--- src/rtl/program_loader_pkg.sv ---
// ============================================================================
// Module : program_loader_pkg
// Brief  : Shared loader state encoding, frame marker and default geometry.
// Rev    : 1.0
// ============================================================================
`default_nettype none

package program_loader_pkg;

    localparam int         C_INSTR_BYTES = 2;
    localparam int         C_ADDR_WIDTH  = 5;
    localparam logic [7:0] C_SYNC_BYTE   = 8'hA5;

    typedef enum logic [2:0] {
        S_IDLE = 3'd0,
        S_LEN  = 3'd1,
        S_DATA = 3'd2,
        S_CHK  = 3'd3,
        S_DONE = 3'd4,
        S_ERR  = 3'd5
    } loader_state_t;

endpackage

`default_nettype wire

--- src/rtl/loader_word_assembler.sv ---
// ============================================================================
// Module : loader_word_assembler
// Brief  : MSB-first byte shift register with a word-complete strobe.
// Rev    : 1.0
// ============================================================================
`default_nettype none

module loader_word_assembler
    import program_loader_pkg::*;
#(
    parameter int INSTR_BYTES = C_INSTR_BYTES
) (
    input  logic                     CLK,
    input  logic                     RST,
    input  logic                     clr,
    input  logic                     byte_en,
    input  logic [7:0]               byte_in,
    output logic [8*INSTR_BYTES-1:0] word_next,
    output logic                     word_done
);

    localparam int INSTR_W = 8 * INSTR_BYTES;
    localparam int CNT_W   = (INSTR_BYTES > 1) ? $clog2(INSTR_BYTES) : 1;

    logic [INSTR_W-1:0] r_shift;
    logic [CNT_W-1:0]   r_count;

    // The completed word is presented combinationally so the caller can
    // register it on the same edge that takes the last byte.
    assign word_next = (r_shift << 8) | INSTR_W'(byte_in);
    assign word_done = byte_en && (r_count == CNT_W'(INSTR_BYTES - 1));

    always_ff @(posedge CLK or posedge RST) begin
        if (RST) begin
            r_shift <= '0;
            r_count <= '0;
        end else if (clr) begin
            r_shift <= '0;
            r_count <= '0;
        end else if (byte_en) begin
            r_shift <= word_next;
            r_count <= word_done ? '0 : r_count + CNT_W'(1);
        end
    end

endmodule

`default_nettype wire

--- src/rtl/program_loader.sv ---
// ============================================================================
// Module : program_loader
// Brief  : Framed byte stream to instruction RAM writer with XOR checksum.
// Rev    : 1.0
// ============================================================================
`default_nettype none

module program_loader
    import program_loader_pkg::*;
#(
    parameter int         INSTR_BYTES = C_INSTR_BYTES,
    parameter int         ADDR_WIDTH  = C_ADDR_WIDTH,
    parameter logic [7:0] SYNC_BYTE   = C_SYNC_BYTE
) (
    input  logic                     CLK,
    input  logic                     RST,
    input  logic [7:0]               rx_data,
    input  logic                     rx_valid,
    output logic                     rx_ready,
    output logic                     mem_we,
    output logic [ADDR_WIDTH-1:0]    mem_addr,
    output logic [8*INSTR_BYTES-1:0] mem_wdata,
    output logic                     load_done,
    output logic                     load_err
);

    localparam int INSTR_W = 8 * INSTR_BYTES;

    loader_state_t          r_state;
    loader_state_t          w_next;
    logic [ADDR_WIDTH-1:0]  r_index;
    logic [ADDR_WIDTH-1:0]  r_n_last;
    logic [7:0]             r_csum;
    logic                   w_take;
    logic                   w_asm_en;
    logic                   w_len_bad;
    logic                   w_last_word;
    logic                   w_ready_next;
    logic                   w_word_done;
    logic [INSTR_W-1:0]     w_word_next;

    assign w_take      = rx_valid && rx_ready;
    assign w_asm_en    = w_take && (r_state == S_DATA);
    assign w_len_bad   = (rx_data >> ADDR_WIDTH) != 8'd0;
    assign w_last_word = (r_index == r_n_last);

    loader_word_assembler #(
        .INSTR_BYTES (INSTR_BYTES)
    ) u_asm (
        .CLK       (CLK),
        .RST       (RST),
        .clr       (r_state == S_LEN),
        .byte_en   (w_asm_en),
        .byte_in   (rx_data),
        .word_next (w_word_next),
        .word_done (w_word_done)
    );

    always_comb begin
        w_next = r_state;
        case (r_state)
            S_IDLE:  if (w_take && rx_data == SYNC_BYTE) w_next = S_LEN;
            S_LEN:   if (w_take) w_next = w_len_bad ? S_ERR : S_DATA;
            S_DATA:  if (w_word_done && w_last_word) w_next = S_CHK;
            S_CHK:   if (w_take) w_next = (rx_data == r_csum) ? S_DONE : S_ERR;
            default: w_next = r_state;
        endcase
        w_ready_next = (w_next != S_DONE) && (w_next != S_ERR);
    end

    always_ff @(posedge CLK or posedge RST) begin
        if (RST) r_state <= S_IDLE;
        else     r_state <= w_next;
    end

    // Status flags follow the state one edge later, so a verdict on CHK
    // becomes visible on the edge after it is taken.
    always_ff @(posedge CLK or posedge RST) begin
        if (RST) begin
            rx_ready  <= 1'b0;
            mem_we    <= 1'b0;
            mem_addr  <= '0;
            mem_wdata <= '0;
            load_done <= 1'b0;
            load_err  <= 1'b0;
            r_index   <= '0;
            r_n_last  <= '0;
            r_csum    <= '0;
        end else begin
            mem_we    <= 1'b0;
            rx_ready  <= w_ready_next;
            load_done <= (r_state == S_DONE);
            load_err  <= (r_state == S_ERR);
            if (w_take && r_state == S_LEN) begin
                r_n_last <= rx_data[ADDR_WIDTH-1:0];
                r_csum   <= rx_data;
                r_index  <= '0;
            end
            if (w_asm_en) begin
                r_csum <= r_csum ^ rx_data;
            end
            if (w_word_done) begin
                mem_we    <= 1'b1;
                mem_addr  <= r_index;
                mem_wdata <= w_word_next;
                r_index   <= r_index + ADDR_WIDTH'(1);
            end
        end
    end

endmodule

`default_nettype wire
--- config.mk ---
export PLATFORM = asap7
export DESIGN_NAME = program_loader
export DESIGN_NICKNAME = d
export VERILOG_FILES = /design/src/rtl/program_loader_pkg.sv /design/src/rtl/loader_word_assembler.sv /design/src/rtl/program_loader.sv
export SDC_FILE = /design/constraint.sdc
export NUM_CORES = 1
export LEC_CHECK = 0
export BUFFER_PORTS_ARGS = -buffer_cell BUFx2_ASAP7_75t_R
export CORE_MARGIN = 2
export CORE_UTILIZATION = 53
export CORNER = WC
export CTS_CLUSTER_DIAMETER = 5
export CTS_CLUSTER_SIZE = 16
export DETAILED_ROUTE_END_ITERATION = 16
export PLACE_DENSITY = 0.78
export SLEW_MARGIN = 20
export SYNTH_ARGS = -nofsm -noshare
export SYNTH_HDL_FRONTEND = slang
export SYNTH_SLANG_ARGS = --single-unit
--- constraint.sdc ---
# times in ps, capacitances in fF
create_clock -name CLK -period 440 [get_ports CLK]
set_clock_uncertainty 20 [all_clocks]
set_input_delay 44 -clock CLK [delete_from_list [all_inputs] [get_ports CLK]]
set_output_delay 44 -clock CLK [all_outputs]
set_load 3 [all_outputs]
==> metrics.csv, run 1 <==
metric,value,unit
outcome,"finished, final reports clean",
wl,711,um
wire_per_inst,1.58,um
final_cell_mix,"69 x BUFx2, 55 x DFFASRHQNx1, 55 x TIEHIx1, 51 x INVx1, 33 x NAND2x1",
nets,397,
top_layer_used,M5,
fmax,2410,MHz
drt-initial-drc-count,80,
drive_gt1_frac,0.344,
synth_warnings,1,
chipWidth,12.8,um
drtPass1Iterations,3,
design.core.area,72.8,um^2
vias,2693,
regArea,20.8,um^2
routabilityCongestion,0.532,
m4_length,68,um
p_switching,0.187,mW
yosys-top-cells-area,"DFFASRHQNx1 51%, NAND2x1 7.1%, OA21x2 7.0%",
seq_power_share,0.444,
initial_core_util,0.562,
power_frac_clock,0.102,
pwr-share-comb,0.454,
cts_buffers,5,
p_int,0.342,mW
cts_tree,built,
p_leak,429,nW
numPortBuffers,35,
die_h,12.8,um
crit_chain,INVx1 -> OR4x2 -> BUFx3 -> INVx2 -> OR3x1 -> OAI21x1,
wl_m2,272,um
wl_m3,356,um
cts_sinks,55,
netlist.area_leader.share,0.510,
h-tree-depth,2,
crit_path_max_fanout,19,
grt_start_max_net_pins,30,
slew_viol_final,0,
cp.arrival,453,ps
dpl.hpwl,530,um
yosysUniqueCellTypes,28,
hold_class,primary input to flip-flop,
finish.instance_area,48.5,um^2
multi_input_area,15.3,um^2
maxCapViolations,0,
rows,31,
fillers,404,
setup_viol,0,
synth_area_leader_cell,DFFASRHQNx1,
fin_util,0.667,
ioPinCount,36,
clockBufferDepth,2,
syn_area,40.9,um^2
drc,0,
clk_pin_slew,72,ps
clock-root-buffer,BUFx2,
design_power_total,0.529,mW
synth_seq_cells,55,
start_kind,flip-flop,
rsz0062_at_grt,no,
critPathRequiredTime,477,ps
rr_worst_depth,6,
clk_latency,87,ps
path_class,flip-flop to flip-flop,
switching_share,0.353,
crit_slowest_cell,DFFASRHQNx1,
dieArea,163,um^2
finalCritPeriodShare,0.945,
grt_pass1_vias,2431,
min_period,416,ps
synthCells,279,
setup_ws,24.3,ps
place_area,46.3,um^2
grt_usage,0.0536,
grt_pass1_wl,1170,um
power.density,10900,nW/um^2
hold_violations,0,
synth.avg_cell_area,0.147,um^2
hold_depth,4,
vias_per_cell,6.00,
ir_worst_vdd,2.70,mV
yosysSeqAreaShare,0.510,
worst_pin_slew,189,ps
max_stage_delay,110,ps
timing.setup.tns,0,ps
area_delta_synth_final,18.7,%
final_common_cell,BUFx2,
n_antenna_cell,0,
overflow,0,
relSlewSlack,0.410,
endpoint_kind,flip-flop,
dpl_worst_slack,9.17,ps
final_antenna_net_count,0,
-- Yosys cell counts, drive strengths merged --
library cell and n:
AO22 1, AND2 3, OR3 15, AOI21 2, OAI21 11, OA21 28, XNOR2 10, INV 54
AO32 3, OR4 7, NOR2 1, AND3 7, OA222 1, NAND2 33, OA211 9, OR2 1
AND4 3, TIEHI 1, AO21 11, AOI22 1, DFFASRHQN 55, OR5 1, BUF 21
-- worst paths after layout --
kind	slack, ps	startpoint	end
min in group asynchronous	19	RST	mem_addr[4]
hold / removal	6	rx_data[7]	u_asm.r_shift[7]
hold reg to reg	61	mem_addr[2]	mem_addr[2]
setup reg to reg	24	r_state[0]	u_asm.r_shift[1]
setup / recovery	24	r_state[0]	u_asm.r_shift[1]
max in group asynchronous	236	RST	r_state[0]
-- repair_timing --
item	4_1_cts	5_1_grt
hold buffers	17	3
pin swaps	0	0
endpoints found under the hold margin	52	3
setup endpoints to repair	7	1
setup buffers	1	0
gates cloned	0	0
resized for setup	0	1
-- worst max-delay path, delay by kind of cell, from the launching register on --
family	cells	cell delay (ps)
DFF	1	110
and+or+nand+nor	2	97
AOI/OAI and AO/OA	1	14
buffers and inverters	3	141
-- metal layers --
layer / track usage / vias up
M1: - / 1051
M2: 0.121 / 1471
M3: 0.108 / 151
M4: 0.0198 / 20
M5: 0.0126 / 0
M6: 0 / 0
M7: 0 / -
-- stage by stage --
| step | cells | hold slack, ps |
|---|---|---|
| after floorplan | 333 | 37.8 |
| after global placement | 420 | 64.3 |
| after detailed placement | 420 | 65.2 |
| after CTS | 446 | 0.0617 |
| after global routing | 449 | 0.708 |
| final | 449 | 5.68 |
-- power groups by stage --
stage	Sequential, mW	Combinational, mW	Clock, mW
after floorplan	0.233	0.221	0
after global placement	0.238	0.237	0
after detailed placement	0.238	0.239	0
after CTS	0.235	0.242	0.0551
after global routing	0.239	0.254	0.0582
final	0.235	0.240	0.0541
-- logic make-up after synthesis --
logic type	after synthesis	share of synthesized area
buffers and inverters	75	0.116
AND/OR/NAND/NOR	71	0.158
AO/OA/AOI/OAI	67	0.176
flip-flops	55	0.510
XOR/XNOR	10	0.0392
other	1	0.00107
-- registers in the layout, summed over array words and instances (netlist names) --
signal / flops
mem_addr: 5
r_csum: 8
load_done: 1
r_index: 5
rx_ready: 1
u_asm.r_shift: 8
u_asm.r_count: 1
r_state: 3
r_n_last: 5
mem_wdata: 16
mem_we: 1
load_err: 1
-- final cells by class --
cell class / instances / share of cell area
inverters: 54 / 0.0502
tie cells: 55 / 0.0496
multi-input cells: 148 / 0.314
repair buffers: 67 / 0.104
flip-flops and latches: 55 / 0.430
clock inverters: 1 / 0.00180
well taps: 62 / 0.0372
clock buffers: 7 / 0.0132
Power figures use the tool's default switching activity.
==> run 2, diff against run 1 <==
==> constraint.sdc (replaced) <==
# times in ps, capacitances in fF
create_clock -name CLK -period 360 [get_ports CLK]
set_clock_uncertainty 20 [all_clocks]
set_input_delay 36 -clock CLK [delete_from_list [all_inputs] [get_ports CLK]]
set_output_delay 36 -clock CLK [all_outputs]
set_load 3 [all_outputs]
==> run 2 against run 1 <==
Compared with the run above: the flow now finishes with violations (setup timing); count of clock-buffer cells in the layout fell by 1; power rose by 31%; global-route usage rose by 0.57 points; non-clock buffer count rose by 29; fmax rose by 3.9%; first-iteration DRC count fell by 34%; highest routed layer unchanged.
==> metrics.csv, run 2 (synthesis gave the netlist of run 1 again) <==
metric,value,unit,change
outcome,"complete, but fails checks",,
violations,setup timing,,
die_h,12.8,um,unchanged
rr_worst_depth,5,,-1
slew_viol_final,0,,unchanged
dieArea,163,um^2,unchanged
critPathRequiredTime,430,ps,-48 ps
fin_cells,478,,+6.5%
setup_ws,-40.0,ps,-64.3 ps
initial_core_util,0.562,,unchanged
final_cell_mix,"87 x BUFx2, 55 x DFFASRHQNx1, 55 x TIEHIx1, 49 x INVx1, 28 x OA21x2",,
regArea,20.8,um^2,unchanged
hold_class,primary input to flip-flop,,
fillers,382,,-5.4%
nets,426,,+7.3%
h-tree-depth,2,,unchanged
setup_viol,50,,+50
seq_power_share,0.409,,-0.035
fmax,2500,MHz,+3.9%
rsz0062_at_grt,yes,,
hold_violations,0,,unchanged
path_class,flip-flop to flip-flop,,
wire_per_inst,1.63,um,+2.7%
grt_start_max_net_pins,39,,+30%
wl,777,um,+9.3%
hold_depth,5,,+1
reg_top3,"mem_wdata x16, r_csum x8, u_asm.r_shift x8",,
relSlewSlack,0.639,,+0.229
power_frac_clock,0.097,,-0.005
grt_pass1_wl,1290,um,+11%
rows,31,,unchanged
switching_share,0.357,,+0.00349
numPortBuffers,35,,unchanged
drc,0,,unchanged
endpoint_kind,flip-flop,,
clk_latency,90,ps,+2 ps
ioPinCount,36,,unchanged
design.core.area,72.8,um^2,unchanged
p_switching,0.247,mW,+32%
finalCritPeriodShare,1.11,,+0.166
multi_input_area,15.8,um^2,+3.5%
pwr-share-comb,0.494,,+0.040
min_period,400,ps,-15.7 ps
power.density,13300,nW/um^2,+22%
vias,2880,,+6.9%
timing.setup.tns,-1082,ps,-1082 ps
start_kind,flip-flop,,
worst_pin_slew,115,ps,-73.4 ps
ir_worst_vdd,3.60,mV,+33%
clockBufferDepth,2,,unchanged
drive_gt1_frac,0.418,,+0.0746
clk_pin_slew,78,ps,+6 ps
maxCapViolations,0,,unchanged
area_delta_synth_final,27.6,%,
grt_pass1_vias,2659,,+9.4%
p_leak,521,nW,+21%
vias_per_cell,6.03,,+0.46%
overflow,0,,unchanged
largest_reg_flops,16,,unchanged
cp.arrival,470,ps,+17 ps
routabilityCongestion,0.549,,+3.3%
grt_usage,0.0593,,+0.00570
crit_path_max_fanout,17,,-2
p_int,0.446,mW,+30%
cts_buffers,5,,unchanged
drt-initial-drc-count,53,,-34%
final_antenna_net_count,0,,unchanged
regMostFlops,mem_wdata,,
drtPass1Iterations,3,,unchanged
final_common_cell,BUFx2,,
cts_sinks,55,,unchanged
cts_tree,built,,
chipWidth,12.8,um,unchanged
dpl.hpwl,584,um,+10%
clock-root-buffer,BUFx2,,
place_inst,444,,+5.7%
n_antenna_cell,0,,unchanged
[run 2: power groups by stage]
stage,combinational [mW],sequential [mW],clock [mW]
2_1_floorplan,0.278,0.287,0
3_3_place_gp,0.322,0.286,0
3_5_place_dp,0.327,0.287,0
4_1_cts,0.339,0.283,0.0678
5_1_grt,0.360,0.287,0.0719
6_report,0.343,0.284,0.0674
[run 2: layout make-up]
type / instances / area share
tie: 55 / 0.0461
clock inverter: 2 / 0.00363
timing repair buffer: 96 / 0.155
inverter: 54 / 0.0483
sequential: 55 / 0.400
multi-input combinational: 148 / 0.303
tap: 62 / 0.0346
clock buffer: 6 / 0.0103
[run 2: worst paths after layout]
kind	from	to	slack [ps]
max	r_state[1]	r_index[3]	-40
min	rx_data[5]	mem_wdata[5]	5
max reg2reg	r_state[1]	r_index[3]	-40
min reg2reg	mem_addr[2]	mem_addr[2]	61
max in group asynchronous	RST	r_n_last[2]	232
min in group asynchronous	RST	mem_addr[4]	28
[run 2: metrics by stage]
| stage | cell area, um^2 | total power [mW] | hold WS, ps | utilization | setup WS [ps] |
|---|---|---|---|---|---|
| 2_1_floorplan | 44.3 | 0.565 | 29.8 | - | -51.7 |
| 3_3_place_gp | 48.8 | 0.608 | 52.2 | 0.670 | -22.0 |
| 3_5_place_dp | 48.8 | 0.614 | 53.4 | 0.670 | -29.5 |
| 4_1_cts | 51.6 | 0.690 | 3.18 | 0.709 | -29.2 |
| 5_1_grt | 52.2 | 0.720 | 2.28 | 0.717 | -43.8 |
| 6_report | 52.2 | 0.693 | 5.16 | 0.717 | -40.0 |
[run 2: critical path, cell delays in order (launching register included)]
cell	delay [ps]
DFFASRHQNx1	126
INVx2	23
OR4x2	86
BUFx6f	51
AND2x2	44
AO32x1	45
[run 2: layer usage]
layer	vias up	global-route usage	wire length, um
M1	1109	-	-
M2	1576	0.139	306
M3	174	0.119	382
M4	21	0.0167	73
M5	0	0.0134	15
M6	0	0	0
M7	-	0	0
[run 2: what timing repair did]
action / in CTS / in global routing
gates resized for setup: 13 / 8
pin swaps: 10 / 3
hold buffers: 20 / 1
cloned: 1 / 0
hold endpoints to repair: 44 / 2
setup buffers: 2 / 2
endpoints found under the setup margin: 49 / 50
